**src/rtl/qc_ldpc_pkg.sv**
```systemverilog
// Shared definitions for the QC-LDPC encoder slice.
//   CIRC_DEFAULT : circulant size (bits per information block)
//   NBLK_DEFAULT : information blocks per codeword
//   seq_state_t  : sequencer FSM state encoding
//   idx_width()  : counter/address width for n items (never below 1 bit)
package qc_ldpc_pkg;

    localparam int unsigned CIRC_DEFAULT = 16;
    localparam int unsigned NBLK_DEFAULT = 4;

    typedef enum logic [2:0] {
        CLR     = 3'd0,
        COLLECT = 3'd1,
        FETCH   = 3'd2,
        LOAD    = 3'd3,
        ACCUM   = 3'd4,
        DONE    = 3'd5
    } seq_state_t;

    function automatic int unsigned idx_width(input int unsigned n);
        return (n > 1) ? $clog2(n) : 1;
    endfunction

endpackage

```
**src/rtl/qc_enc_sequencer_if.sv**
```systemverilog
// Signal bundle between the encoder sequencer and its environment
// (information source, generator-row ROM, SRAA accumulator, parity sink).
//   info_in/info_valid/info_ready : serial information stream
//   gen_addr/gen_rd/gen_data      : generator ROM read (data one cycle after gen_rd)
//   gi_out/load_shift_reg         : row word and load strobe for the cyclic register
//   load_reg/info_bit/acc_clear   : accumulator controls
//   parity_valid/parity_ready     : parity word handshake
// Modports: master = sequencer side, slave = environment side.
interface qc_enc_sequencer_if
    import qc_ldpc_pkg::*;
#(
    parameter int unsigned CIRC = CIRC_DEFAULT,
    parameter int unsigned NBLK = NBLK_DEFAULT
);
    localparam int unsigned AW = idx_width(NBLK);

    logic            info_in;
    logic            info_valid;
    logic            info_ready;
    logic [AW-1:0]   gen_addr;
    logic            gen_rd;
    logic [CIRC-1:0] gen_data;
    logic [CIRC-1:0] gi_out;
    logic            load_shift_reg;
    logic            load_reg;
    logic            info_bit;
    logic            acc_clear;
    logic            parity_valid;
    logic            parity_ready;

    modport master (
        input  info_in, info_valid, gen_data, parity_ready,
        output info_ready, gen_addr, gen_rd, gi_out, load_shift_reg,
               load_reg, info_bit, acc_clear, parity_valid
    );

    modport slave (
        output info_in, info_valid, gen_data, parity_ready,
        input  info_ready, gen_addr, gen_rd, gi_out, load_shift_reg,
               load_reg, info_bit, acc_clear, parity_valid
    );

endinterface

```
**src/rtl/info_deser_16bit.sv**
```systemverilog
// Serial-in information block buffer with bit counter.
//   clk, clear : clock and synchronous active-high reset (zeroes buffer and counter)
//   bit_in     : serial information bit
//   accept     : store bit_in at data[bit_cnt] this cycle
//   data       : CIRC-bit block, data[0] is the first accepted bit
//   last       : the current accept completes the block (combinational)
module info_deser_16bit
    import qc_ldpc_pkg::*;
#(
    parameter int unsigned CIRC = CIRC_DEFAULT
) (
    input  logic            clk,
    input  logic            clear,
    input  logic            bit_in,
    input  logic            accept,
    output logic [CIRC-1:0] data,
    output logic            last
);
    localparam int unsigned CW = idx_width(CIRC);
    localparam logic [CW-1:0] LAST_BIT = CW'(CIRC - 1);

    logic [CW-1:0] bit_cnt;

    assign last = accept && (bit_cnt == LAST_BIT);

    always_ff @(posedge clk) begin
        if (clear) begin
            data    <= '0;
            bit_cnt <= '0;
        end else if (accept) begin
            data[bit_cnt] <= bit_in;
            // Explicit wrap keeps non power-of-two CIRC in range.
            bit_cnt <= last ? '0 : bit_cnt + CW'(1);
        end
    end

endmodule

```
**src/rtl/qc_enc_sequencer.sv**
```systemverilog
// QC-LDPC encoder sequencer. Collects CIRC serial information bits per
// block, fetches the block's generator first-row word, loads it into the
// external cyclic register and then drives CIRC contiguous AND-XOR
// accumulate cycles (LSB-first). After NBLK blocks it holds parity_valid
// until parity_ready, then clears the accumulator for the next codeword.
//   clk   : clock, all state changes on its rising edge
//   clear : synchronous active-high reset; also clears the accumulator
//   bus   : qc_enc_sequencer_if master modport (stream, ROM, accumulator, parity)
module qc_enc_sequencer
    import qc_ldpc_pkg::*;
#(
    parameter int unsigned CIRC = CIRC_DEFAULT,
    parameter int unsigned NBLK = NBLK_DEFAULT
) (
    input  logic                clk,
    input  logic                clear,
    qc_enc_sequencer_if.master  bus
);
    localparam int unsigned CW = idx_width(CIRC);
    localparam int unsigned AW = idx_width(NBLK);
    localparam logic [CW-1:0] LAST_BIT = CW'(CIRC - 1);
    localparam logic [AW-1:0] LAST_BLK = AW'(NBLK - 1);

    seq_state_t      state;
    logic [AW-1:0]   blk_cnt;
    logic [CW-1:0]   acc_cnt;
    logic [CW-1:0]   next_idx;
    logic [CIRC-1:0] info_buf;
    logic            accept;
    logic            blk_full;

    // Registered outputs, computed from the state being entered.
    logic            info_ready_q;
    logic            gen_rd_q;
    logic [AW-1:0]   gen_addr_q;
    logic            load_shift_reg_q;
    logic            load_reg_q;
    logic            info_bit_q;
    logic            acc_clear_q;
    logic            parity_valid_q;

    assign accept   = bus.info_valid & info_ready_q;
    assign next_idx = acc_cnt + CW'(1);

    info_deser_16bit #(
        .CIRC (CIRC)
    ) u_deser (
        .clk    (clk),
        .clear  (clear),
        .bit_in (bus.info_in),
        .accept (accept),
        .data   (info_buf),
        .last   (blk_full)
    );

    always_ff @(posedge clk) begin
        if (clear) begin
            state            <= CLR;
            blk_cnt          <= '0;
            acc_cnt          <= '0;
            info_ready_q     <= 1'b0;
            gen_rd_q         <= 1'b0;
            gen_addr_q       <= '0;
            load_shift_reg_q <= 1'b0;
            load_reg_q       <= 1'b0;
            info_bit_q       <= 1'b0;
            acc_clear_q      <= 1'b1;
            parity_valid_q   <= 1'b0;
        end else begin
            // Single-cycle strobes fall unless the transition below re-asserts them.
            gen_rd_q         <= 1'b0;
            gen_addr_q       <= '0;
            load_shift_reg_q <= 1'b0;
            acc_clear_q      <= 1'b0;

            case (state)
                CLR: begin
                    blk_cnt      <= '0;
                    info_ready_q <= 1'b1;
                    state        <= COLLECT;
                end

                COLLECT: begin
                    if (blk_full) begin
                        info_ready_q <= 1'b0;
                        gen_rd_q     <= 1'b1;
                        gen_addr_q   <= blk_cnt;
                        state        <= FETCH;
                    end
                end

                FETCH: begin
                    load_shift_reg_q <= 1'b1;
                    state            <= LOAD;
                end

                LOAD: begin
                    acc_cnt    <= '0;
                    load_reg_q <= 1'b1;
                    info_bit_q <= info_buf[0];
                    state      <= ACCUM;
                end

                ACCUM: begin
                    if (acc_cnt == LAST_BIT) begin
                        acc_cnt    <= '0;
                        load_reg_q <= 1'b0;
                        info_bit_q <= 1'b0;
                        if (blk_cnt < LAST_BLK) begin
                            blk_cnt      <= blk_cnt + AW'(1);
                            info_ready_q <= 1'b1;
                            state        <= COLLECT;
                        end else begin
                            parity_valid_q <= 1'b1;
                            state          <= DONE;
                        end
                    end else begin
                        // info_bit is registered, so look one index ahead.
                        acc_cnt    <= next_idx;
                        info_bit_q <= info_buf[next_idx];
                    end
                end

                DONE: begin
                    if (bus.parity_ready) begin
                        parity_valid_q <= 1'b0;
                        acc_clear_q    <= 1'b1;
                        state          <= CLR;
                    end
                end

                default: begin
                    info_ready_q   <= 1'b0;
                    load_reg_q     <= 1'b0;
                    info_bit_q     <= 1'b0;
                    parity_valid_q <= 1'b0;
                    acc_clear_q    <= 1'b1;
                    state          <= CLR;
                end
            endcase
        end
    end

    assign bus.info_ready     = info_ready_q;
    assign bus.gen_rd         = gen_rd_q;
    assign bus.gen_addr       = gen_addr_q;
    assign bus.load_shift_reg = load_shift_reg_q;
    assign bus.load_reg       = load_reg_q;
    assign bus.info_bit       = info_bit_q;
    assign bus.acc_clear      = acc_clear_q;
    assign bus.parity_valid   = parity_valid_q;

    // ROM data only arrives during LOAD, so the row word is passed straight through.
    assign bus.gi_out = (state == LOAD) ? bus.gen_data : '0;

endmodule

```
**src/flat_wrapper.sv**
```systemverilog
// flat-port wrapper written by rule: the top's interface ports become plain ports
module qc_enc_sequencer_flat import qc_ldpc_pkg::*;
#(
    parameter int unsigned CIRC = CIRC_DEFAULT,
    parameter int unsigned NBLK = NBLK_DEFAULT
)
  (clk, clear, bus_info_in, bus_info_valid, bus_gen_data, bus_parity_ready, bus_info_ready, bus_gen_addr, bus_gen_rd, bus_gi_out, bus_load_shift_reg, bus_load_reg, bus_info_bit, bus_acc_clear, bus_parity_valid);
  qc_enc_sequencer_if #(.CIRC(CIRC), .NBLK(NBLK)) bus_i ();
  input  logic clk;
  input  logic clear;
  input wire logic [$bits(bus_i.info_in)-1:0] bus_info_in;
  input wire logic [$bits(bus_i.info_valid)-1:0] bus_info_valid;
  input wire logic [$bits(bus_i.gen_data)-1:0] bus_gen_data;
  input wire logic [$bits(bus_i.parity_ready)-1:0] bus_parity_ready;
  output wire logic [$bits(bus_i.info_ready)-1:0] bus_info_ready;
  output wire logic [$bits(bus_i.gen_addr)-1:0] bus_gen_addr;
  output wire logic [$bits(bus_i.gen_rd)-1:0] bus_gen_rd;
  output wire logic [$bits(bus_i.gi_out)-1:0] bus_gi_out;
  output wire logic [$bits(bus_i.load_shift_reg)-1:0] bus_load_shift_reg;
  output wire logic [$bits(bus_i.load_reg)-1:0] bus_load_reg;
  output wire logic [$bits(bus_i.info_bit)-1:0] bus_info_bit;
  output wire logic [$bits(bus_i.acc_clear)-1:0] bus_acc_clear;
  output wire logic [$bits(bus_i.parity_valid)-1:0] bus_parity_valid;
  assign bus_i.info_in = bus_info_in;
  assign bus_i.info_valid = bus_info_valid;
  assign bus_i.gen_data = bus_gen_data;
  assign bus_i.parity_ready = bus_parity_ready;
  assign bus_info_ready = bus_i.info_ready;
  assign bus_gen_addr = bus_i.gen_addr;
  assign bus_gen_rd = bus_i.gen_rd;
  assign bus_gi_out = bus_i.gi_out;
  assign bus_load_shift_reg = bus_i.load_shift_reg;
  assign bus_load_reg = bus_i.load_reg;
  assign bus_info_bit = bus_i.info_bit;
  assign bus_acc_clear = bus_i.acc_clear;
  assign bus_parity_valid = bus_i.parity_valid;
  qc_enc_sequencer #(.CIRC(CIRC), .NBLK(NBLK)) u_core (.clk(clk), .clear(clear), .bus(bus_i));
endmodule
```
**config.mk**
```make
export PLATFORM = ihp-sg13g2
export DESIGN_NAME = qc_enc_sequencer_flat
export DESIGN_NICKNAME = d
export VERILOG_FILES = /design/src/rtl/qc_ldpc_pkg.sv /design/src/rtl/qc_enc_sequencer_if.sv /design/src/rtl/info_deser_16bit.sv /design/src/rtl/qc_enc_sequencer.sv /design/src/flat_wrapper.sv
export SDC_FILE = /design/constraint.sdc
export NUM_CORES = 1
export LEC_CHECK = 0
export BUFFER_PORTS_ARGS = -buffer_cell sg13g2_buf_2
export CAP_MARGIN = 20
export CELL_PAD_IN_SITES_DETAIL_PLACEMENT = 1
export CELL_PAD_IN_SITES_GLOBAL_PLACEMENT = 2
export CORE_UTILIZATION = 39
export DETAILED_ROUTE_END_ITERATION = 12
export GPL_TIMING_DRIVEN = 0
export HOLD_SLACK_MARGIN = 0.06
export PLACE_DENSITY = 0.95
export SLEW_MARGIN = 20
export SYNTH_ARGS = -nofsm -noshare
export SYNTH_HDL_FRONTEND = slang
export SYNTH_SLANG_ARGS = --single-unit
```
**constraint.sdc**
```tcl
create_clock -name clk -period 3.14 [get_ports clk]
set_clock_uncertainty 0.2 [all_clocks]
set_input_delay 0 -clock clk [delete_from_list [all_inputs] [get_ports clk]]
set_output_delay 0 -clock clk [all_outputs]
set_load 0.02 [all_outputs]
```
==> Yosys cells after proc, flatten, opt, wreduce, memory -nomap -nowiden <==
Index checks and enable logic that the tools add are counted.
{ "totals": {"regBits": 38, "inputBits": 21, "out_inout_bits": 25, "elab_cells": 87} }
{ "classes": {"add_sub_neg": 3, "order_cmp": 4, "eq_ne": 12, "n_mux": 33, "bitwise_logic": 6, "reduce_logical": 16} }
{ "op_table": {"columns": ["cell", "count"], "rows": [
  ["3-bit one-hot mux with 6 select lines", 1],
  ["16-bit bitwise mux", 1],
  ["16-bit two-way mux", 1],
  ["1-bit two-way mux", 13],
  ["3-bit two-way mux", 4],
  ["4-bit by 5-bit less-than comparator with 1-bit output, second input constant", 2],
  ["1-bit one-hot mux with 3 select lines", 3],
  ["4-bit by 1-bit adder with 4-bit output, second input constant", 2],
  ["4-bit equality test, second input constant", 2],
  ["4-bit two-way mux", 2],
  ["4-bit one-hot mux with 2 select lines", 1],
  ["4-bit AND reduction", 2],
  ["4-bit OR reduction", 2],
  ["3-bit by 2-bit equality test with 1-bit output, second input constant", 2],
  ["3-bit equality test, second input constant", 2],
  ["2-bit inequality test, second input constant", 3],
  ["3-bit AND reduction", 2],
  ["3-bit OR reduction", 2],
  ["1-bit NOT", 5],
  ["5-bit OR reduction", 1],
  ["1-bit binary-select mux with 4-bit select", 1],
  ["1-bit demux with 4-bit select", 1],
  ["4-bit by 1-bit >= comparator with 1-bit output, second input constant", 1],
  ["2-bit two-way mux", 2],
  ["other kinds (13)", 16]
]} }

==> Logic depth before layout (Yosys ltp) <==
{ "depth": {"ltp_word": 5, "mapped_depth": 6, "ltp_nobuf": 5} }

==> Cells and area by module <==
Synthesis repeated with hierarchy kept, for this count alone.
{ "hier_totals": {"hier_cells": 242, "area_unflattened_um2": 3997.0} }
{ "by_module_without_submodules": {"columns": ["module", "n_inst", "cells_each", "area_each_um2", "seq_area_each_um2"], "rows": [
  ["qc_enc_sequencer", 1, 149, 2155.4, 881.8],
  ["info_deser_16bit", 1, 93, 1841.6, 979.8]
]} }

==> Worst setup path after synthesis <==
No wires, ideal clock.
{ "synth_path": {"path_kind": "register to register", "from": "reg u_core.info_ready_q (netlist: u_core.bus.info_ready)", "to": "reg u_core.u_deser.data[2]", "setup_ns": 0.117, "arrival_time_ns": 0.943, "required_ns": 2.823, "slack_ns": 1.880, "path_stages_with_launch": 7, "n_path_buf": 1, "period_less_slack_ns": 1.260, "cell_sequence": "dfrbpq_1 nand3b_1 or2_1 buf_2 nor3_1 mux2_1 and2_1"} }
{ "synth_via": {"elab_chain_cells": 1} }
{ "synth_lines": {"columns": ["element", "line", "rtl"], "rows": [
  ["start: declaration", "qc_enc_sequencer.sv:33", "logic info_ready_q;"],
  ["start signal: assignment", "qc_enc_sequencer.sv:61", "info_ready_q <= 1'b0;"],
  ["start signal: assignment", "qc_enc_sequencer.sv:79", "info_ready_q <= 1'b1;"],
  ["start signal: assignment", "qc_enc_sequencer.sv:85", "info_ready_q <= 1'b0;"],
  ["1-bit bitwise AND", "qc_enc_sequencer.sv:42", "assign accept = bus.info_valid & info_ready_q;"],
  ["end signal: indexed assignment", "info_deser_16bit.sv:31", "data[bit_cnt] <= bit_in;"],
  ["end: declaration", "info_deser_16bit.sv:16", "output logic [CIRC-1:0] data,"]
]} }
Every way passes these cells.
A chain may end at the register's enable or synchronous reset.

==> Final worst setup path <==
{ "layout_path": {"from": "reg u_core.state[0]", "to": "out bus_gi_out[8]"} }
{ "layout_via": {"elab_chain_cells": 2} }
{ "layout_lines": {"columns": ["element", "line", "rtl"], "rows": [
  ["start: declaration", "qc_enc_sequencer.sv:24", "seq_state_t state;"],
  ["start signal: assignment", "qc_enc_sequencer.sv:58", "state <= CLR;"],
  ["start signal: assignment", "qc_enc_sequencer.sv:80", "state <= COLLECT;"],
  ["start signal: assignment", "qc_enc_sequencer.sv:88", "state <= FETCH;"],
  ["3-bit by 2-bit equality test with 1-bit output", "qc_enc_sequencer.sv:154", "assign bus.gi_out = (state == LOAD) ? bus.gen_data : '0;"],
  ["16-bit two-way mux", "qc_enc_sequencer.sv:154", null],
  ["end: declaration", "flat_wrapper.sv:18", "output wire logic [$bits(bus_i.gi_out)-1:0] bus_gi_out;"]
]} }
Every way passes these cells.

==> results list <==
* Result of the run: complete, no violations
- Measured on the finished design, the core utilization comes to 0.5247.
* Finished Layout Cells: 361
- Counting instances, the worst hold path has a depth of 2.
- Final total power: 1.023 mW
- The repair_antennas step left the layout with diodes totalling 0.
* Hold Path Class: flip-flop to flip-flop
- Of all nets on the critical path, the largest fanout is 8.
* Category of the critical setup timing path: flip-flop to output pin
* Pin count of the biggest net entering global routing: 9
* Reg2Reg Depth: 7
* DRC: 0
- Total area of sequential cells: 1862 µm²
* Number of search-and-repair iterations in the first detailed-routing pass: 4
- Yosys attributes the largest share of cell area to sg13g2_dfrbpq_1 (48%), sg13g2_and2_1 (6.7%), sg13g2_a21oi_1 (5.8%).
- Pre-CTS setup slack: 1.461 ns
* Flip-flop count of the largest register after layout: 16
- Multi-input gate area: 1773 µm²
- Number of cells in the design after placement: 330
* Master cell of the clock root buffer: sg13g2_buf_4
- In this run the core area contains 26 standard-cell rows.
- Buffers from clock root to sink, at most: 2
* Library cell occupying the most area in the post-synthesis netlist: sg13g2_dfrbpq_1
* Nature of the critical path startpoint: flip-flop
- WL final: 9132 µm
- Summed over all failing endpoints, the final setup total negative slack is 0 ns.
- PostCTS Resize Cnt: 0
- The floorplan step set the die width to 135.0 µm.
* Register with the highest flop count: u_core.u_deser.data
- TritonCTS built the clock tree.
- Max Slew Vio Count: 0
- Post-DP Area: 4656 µm²
- Number of I/O pins: 46
* Fin worst setup slack: 1.200 ns
- Worst setup slack for register-to-register paths: 1.42 ns
* Count of nets after finishing: 382
- In this run the standard cell core region covers 9765 µm².
- Hold is met by 0.09381 ns.
* Static power due to leakage: 286.0 nW
- Setup repair after global routing left no endpoint under its margin.
* Share of synthesized area occupied by flip-flops and latches: 0.4774
- The tree built by TritonCTS fans out to 38 sinks.
- Of the cells placed in the final design, the portion with a size suffix greater than 1 is 0.1939.
- The worst path in the final design needs a cycle of 1.940 ns, including I/O delays and setup.
- For this run, the leading register cell type out of synthesis is sg13g2_dfrbpq_1.
* Number of clock buffers inserted by TritonCTS: 9
- Port buffering added 45 buffers.
- Die boundary height: 135.0 µm
- Number of antenna violations at the first check in global routing: 0
- After detailed routing, the average wire length per cell comes to 25.30 µm.
* Worst-case vdd ir drop: 3.640 mV
- Via count of the first global-routing pass: 2078
* Commonest non-fill, non-tap cells in the layout: sg13g2_buf_2 (49), sg13g2_dfrbpq_1 (38), sg13g2_tiehi (38)
- The area growth from synthesis to layout is 31.41%.
- The worst register-to-register path ends at u_core.bus.parity_valid.
- Filler instances: 663
* Capture point of the critical path: bus_gi_out[8]
* Number of endpoints failing setup at the final stage: 0
- Overall via count from detail_route: 1968
- Effective utilization at floorplan: 0.3993
* Max-cap violations: 0
- Data arrives at the worst endpoint at 1.74 ns.
- Detail-routed via count per cell: 5.452
- Clock latency on the worst-skew pair: 0.23 ns
- STA puts the critical path data required time at 2.94 ns.
* Fin crit share: 0.6179
- Dividing total power by cell area gives a power density of 199.7 nW/µm².
- Total non-filler cell area in the finished layout: 5124 µm²
- For this run, the top clock speed supported by timing is 515.4 MHz.
* Average footprint of a synthesized cell: 16.45 µm²
* Origin of the worst setup path: u_core.state[0]
- Total routing resource utilization after global routing: 0.07289
* Number of tap cells inserted: 0
- In this run the cell area of the synthesized design comes to 3899 µm².
- The hold violation total from the final report came to 0.
- Number of register bits inferred by synthesis: 38
- Placer Congestion: 0.4355
- Leading cell type in the layout, fill and taps excluded: sg13g2_buf_2
- Fraction of post-synthesis cell area in the top cell type by area: 0.4774
- The worst pin sits at a relative slew slack of 0.8516.
- Element type at the critical path end: output pin
- The detailed router finished its first iteration with 89 violations.
- Reg2Reg Launch Point: u_core.acc_cnt[0]
- At the pin with the least slew margin, the transition time is 0.3722 ns.
* Sum of net half-perimeters after detailed placement: 6308 µm
- Post-synthesis instance total: 237
- The clock tree synthesis step divided the H-tree into 3 levels.
- Routed Antenna Nets: 0
- Count of synthesis-stage warnings from yosys: 1
- Global-route wire length before repair: 14430 µm
- After synthesis, the netlist uses 34 different library cells.
* Die Area: 18220 µm²
- In the final layout, the registers with the most flip-flops are u_core.u_deser.data: 16 flops, u_core.acc_cnt: 4 flops, u_core.u_deser.bit_cnt: 4 flops.
* Clock-pin slew of the registers on the worst-case setup and hold paths: 0.04 ns
- Number of max-fanout violations in the final report: 0
- Remaining Overflow, GRT: 0
## worst min-delay path by stage
stage / start / end / slack (ns)
global placement: clear / u_core.bus.gen_rd / -0.03
finish: u_core.bus.load_reg / u_core.bus.load_reg / 0.09
CTS: u_core.blk_cnt[1] / u_core.bus.gen_addr[1] / 0.09
detailed placement: clear / u_core.bus.gen_rd / -0.02
floorplan: clear / u_core.bus.gen_rd / -0.13
global route: clear / u_core.bus.gen_rd / 0.10
## routing by layer
metal   GRT usage  wire (µm)  up-vias
Metal4          0        162        0
Metal5          0          0        -
Metal3     0.1027       3822       25
Metal2     0.2006       5147      899
Metal1          -          -     1044
## worst max-delay path, cell delays in order, from the launching register on
cell	delay [ns]
sg13g2_dfrbpq_1	0.22
sg13g2_buf_8	0.09
sg13g2_buf_1	0.17
sg13g2_nand2b_1	0.17
sg13g2_nor2_2	0.12
sg13g2_buf_1	0.21
sg13g2_buf_1	0.14
sg13g2_buf_1	0.16
sg13g2_and2_1	0.13
sg13g2_buf_2	0.11
## cell families after synthesis
group                  Yosys count  share of synthesized area
XOR/XNOR                         3                    0.01117
other                            1                   0.001861
AO/OA/AOI/OAI                   50                     0.1228
buffers and inverters           24                    0.06608
flip-flops                      38                     0.4774
AND/OR/NAND/NOR                110                     0.2490
multiplexers                    11                    0.07166
## cell type report
class / count / share of cell area
flip-flops and latches: 38 / 0.3633
tie cells: 38 / 0.05382
repair buffers: 76 / 0.1590
clock buffers: 9 / 0.02550
multi-input cells: 174 / 0.3460
clock inverters: 2 / 0.002125
plain buffers: 14 / 0.03966
inverters: 10 / 0.01062
## report_power, final
group	internal [mW]	total (mW)	switching [mW]
Combinational	0.0602	0.126	0.0659
Clock	0.107	0.224	0.116
Sequential	0.668	0.674	0.00587
Total	0.835	1.02	0.188
## cells in the mapped netlist, types with 4 or more instances
master and instances:
sg13g2_nor3_1 7, sg13g2_buf_2 4, sg13g2_nor2b_1 6, sg13g2_and2_1 29
sg13g2_dfrbpq_1 38, sg13g2_nand4_1 4, sg13g2_nand2_1 21, sg13g2_nor2_1 22
sg13g2_mux2_1 7, sg13g2_inv_1 10, sg13g2_buf_1 5, sg13g2_mux4_1 4
sg13g2_nand2b_1 6, sg13g2_o21ai_1 18, sg13g2_a21oi_1 25
## timing repair
item                      4_1_cts  5_1_grt
hold endpoints to repair       41        0
setup buffers                   0        0
hold buffers                   20        0
Note: power is estimated with default switching activity, not from simulation.
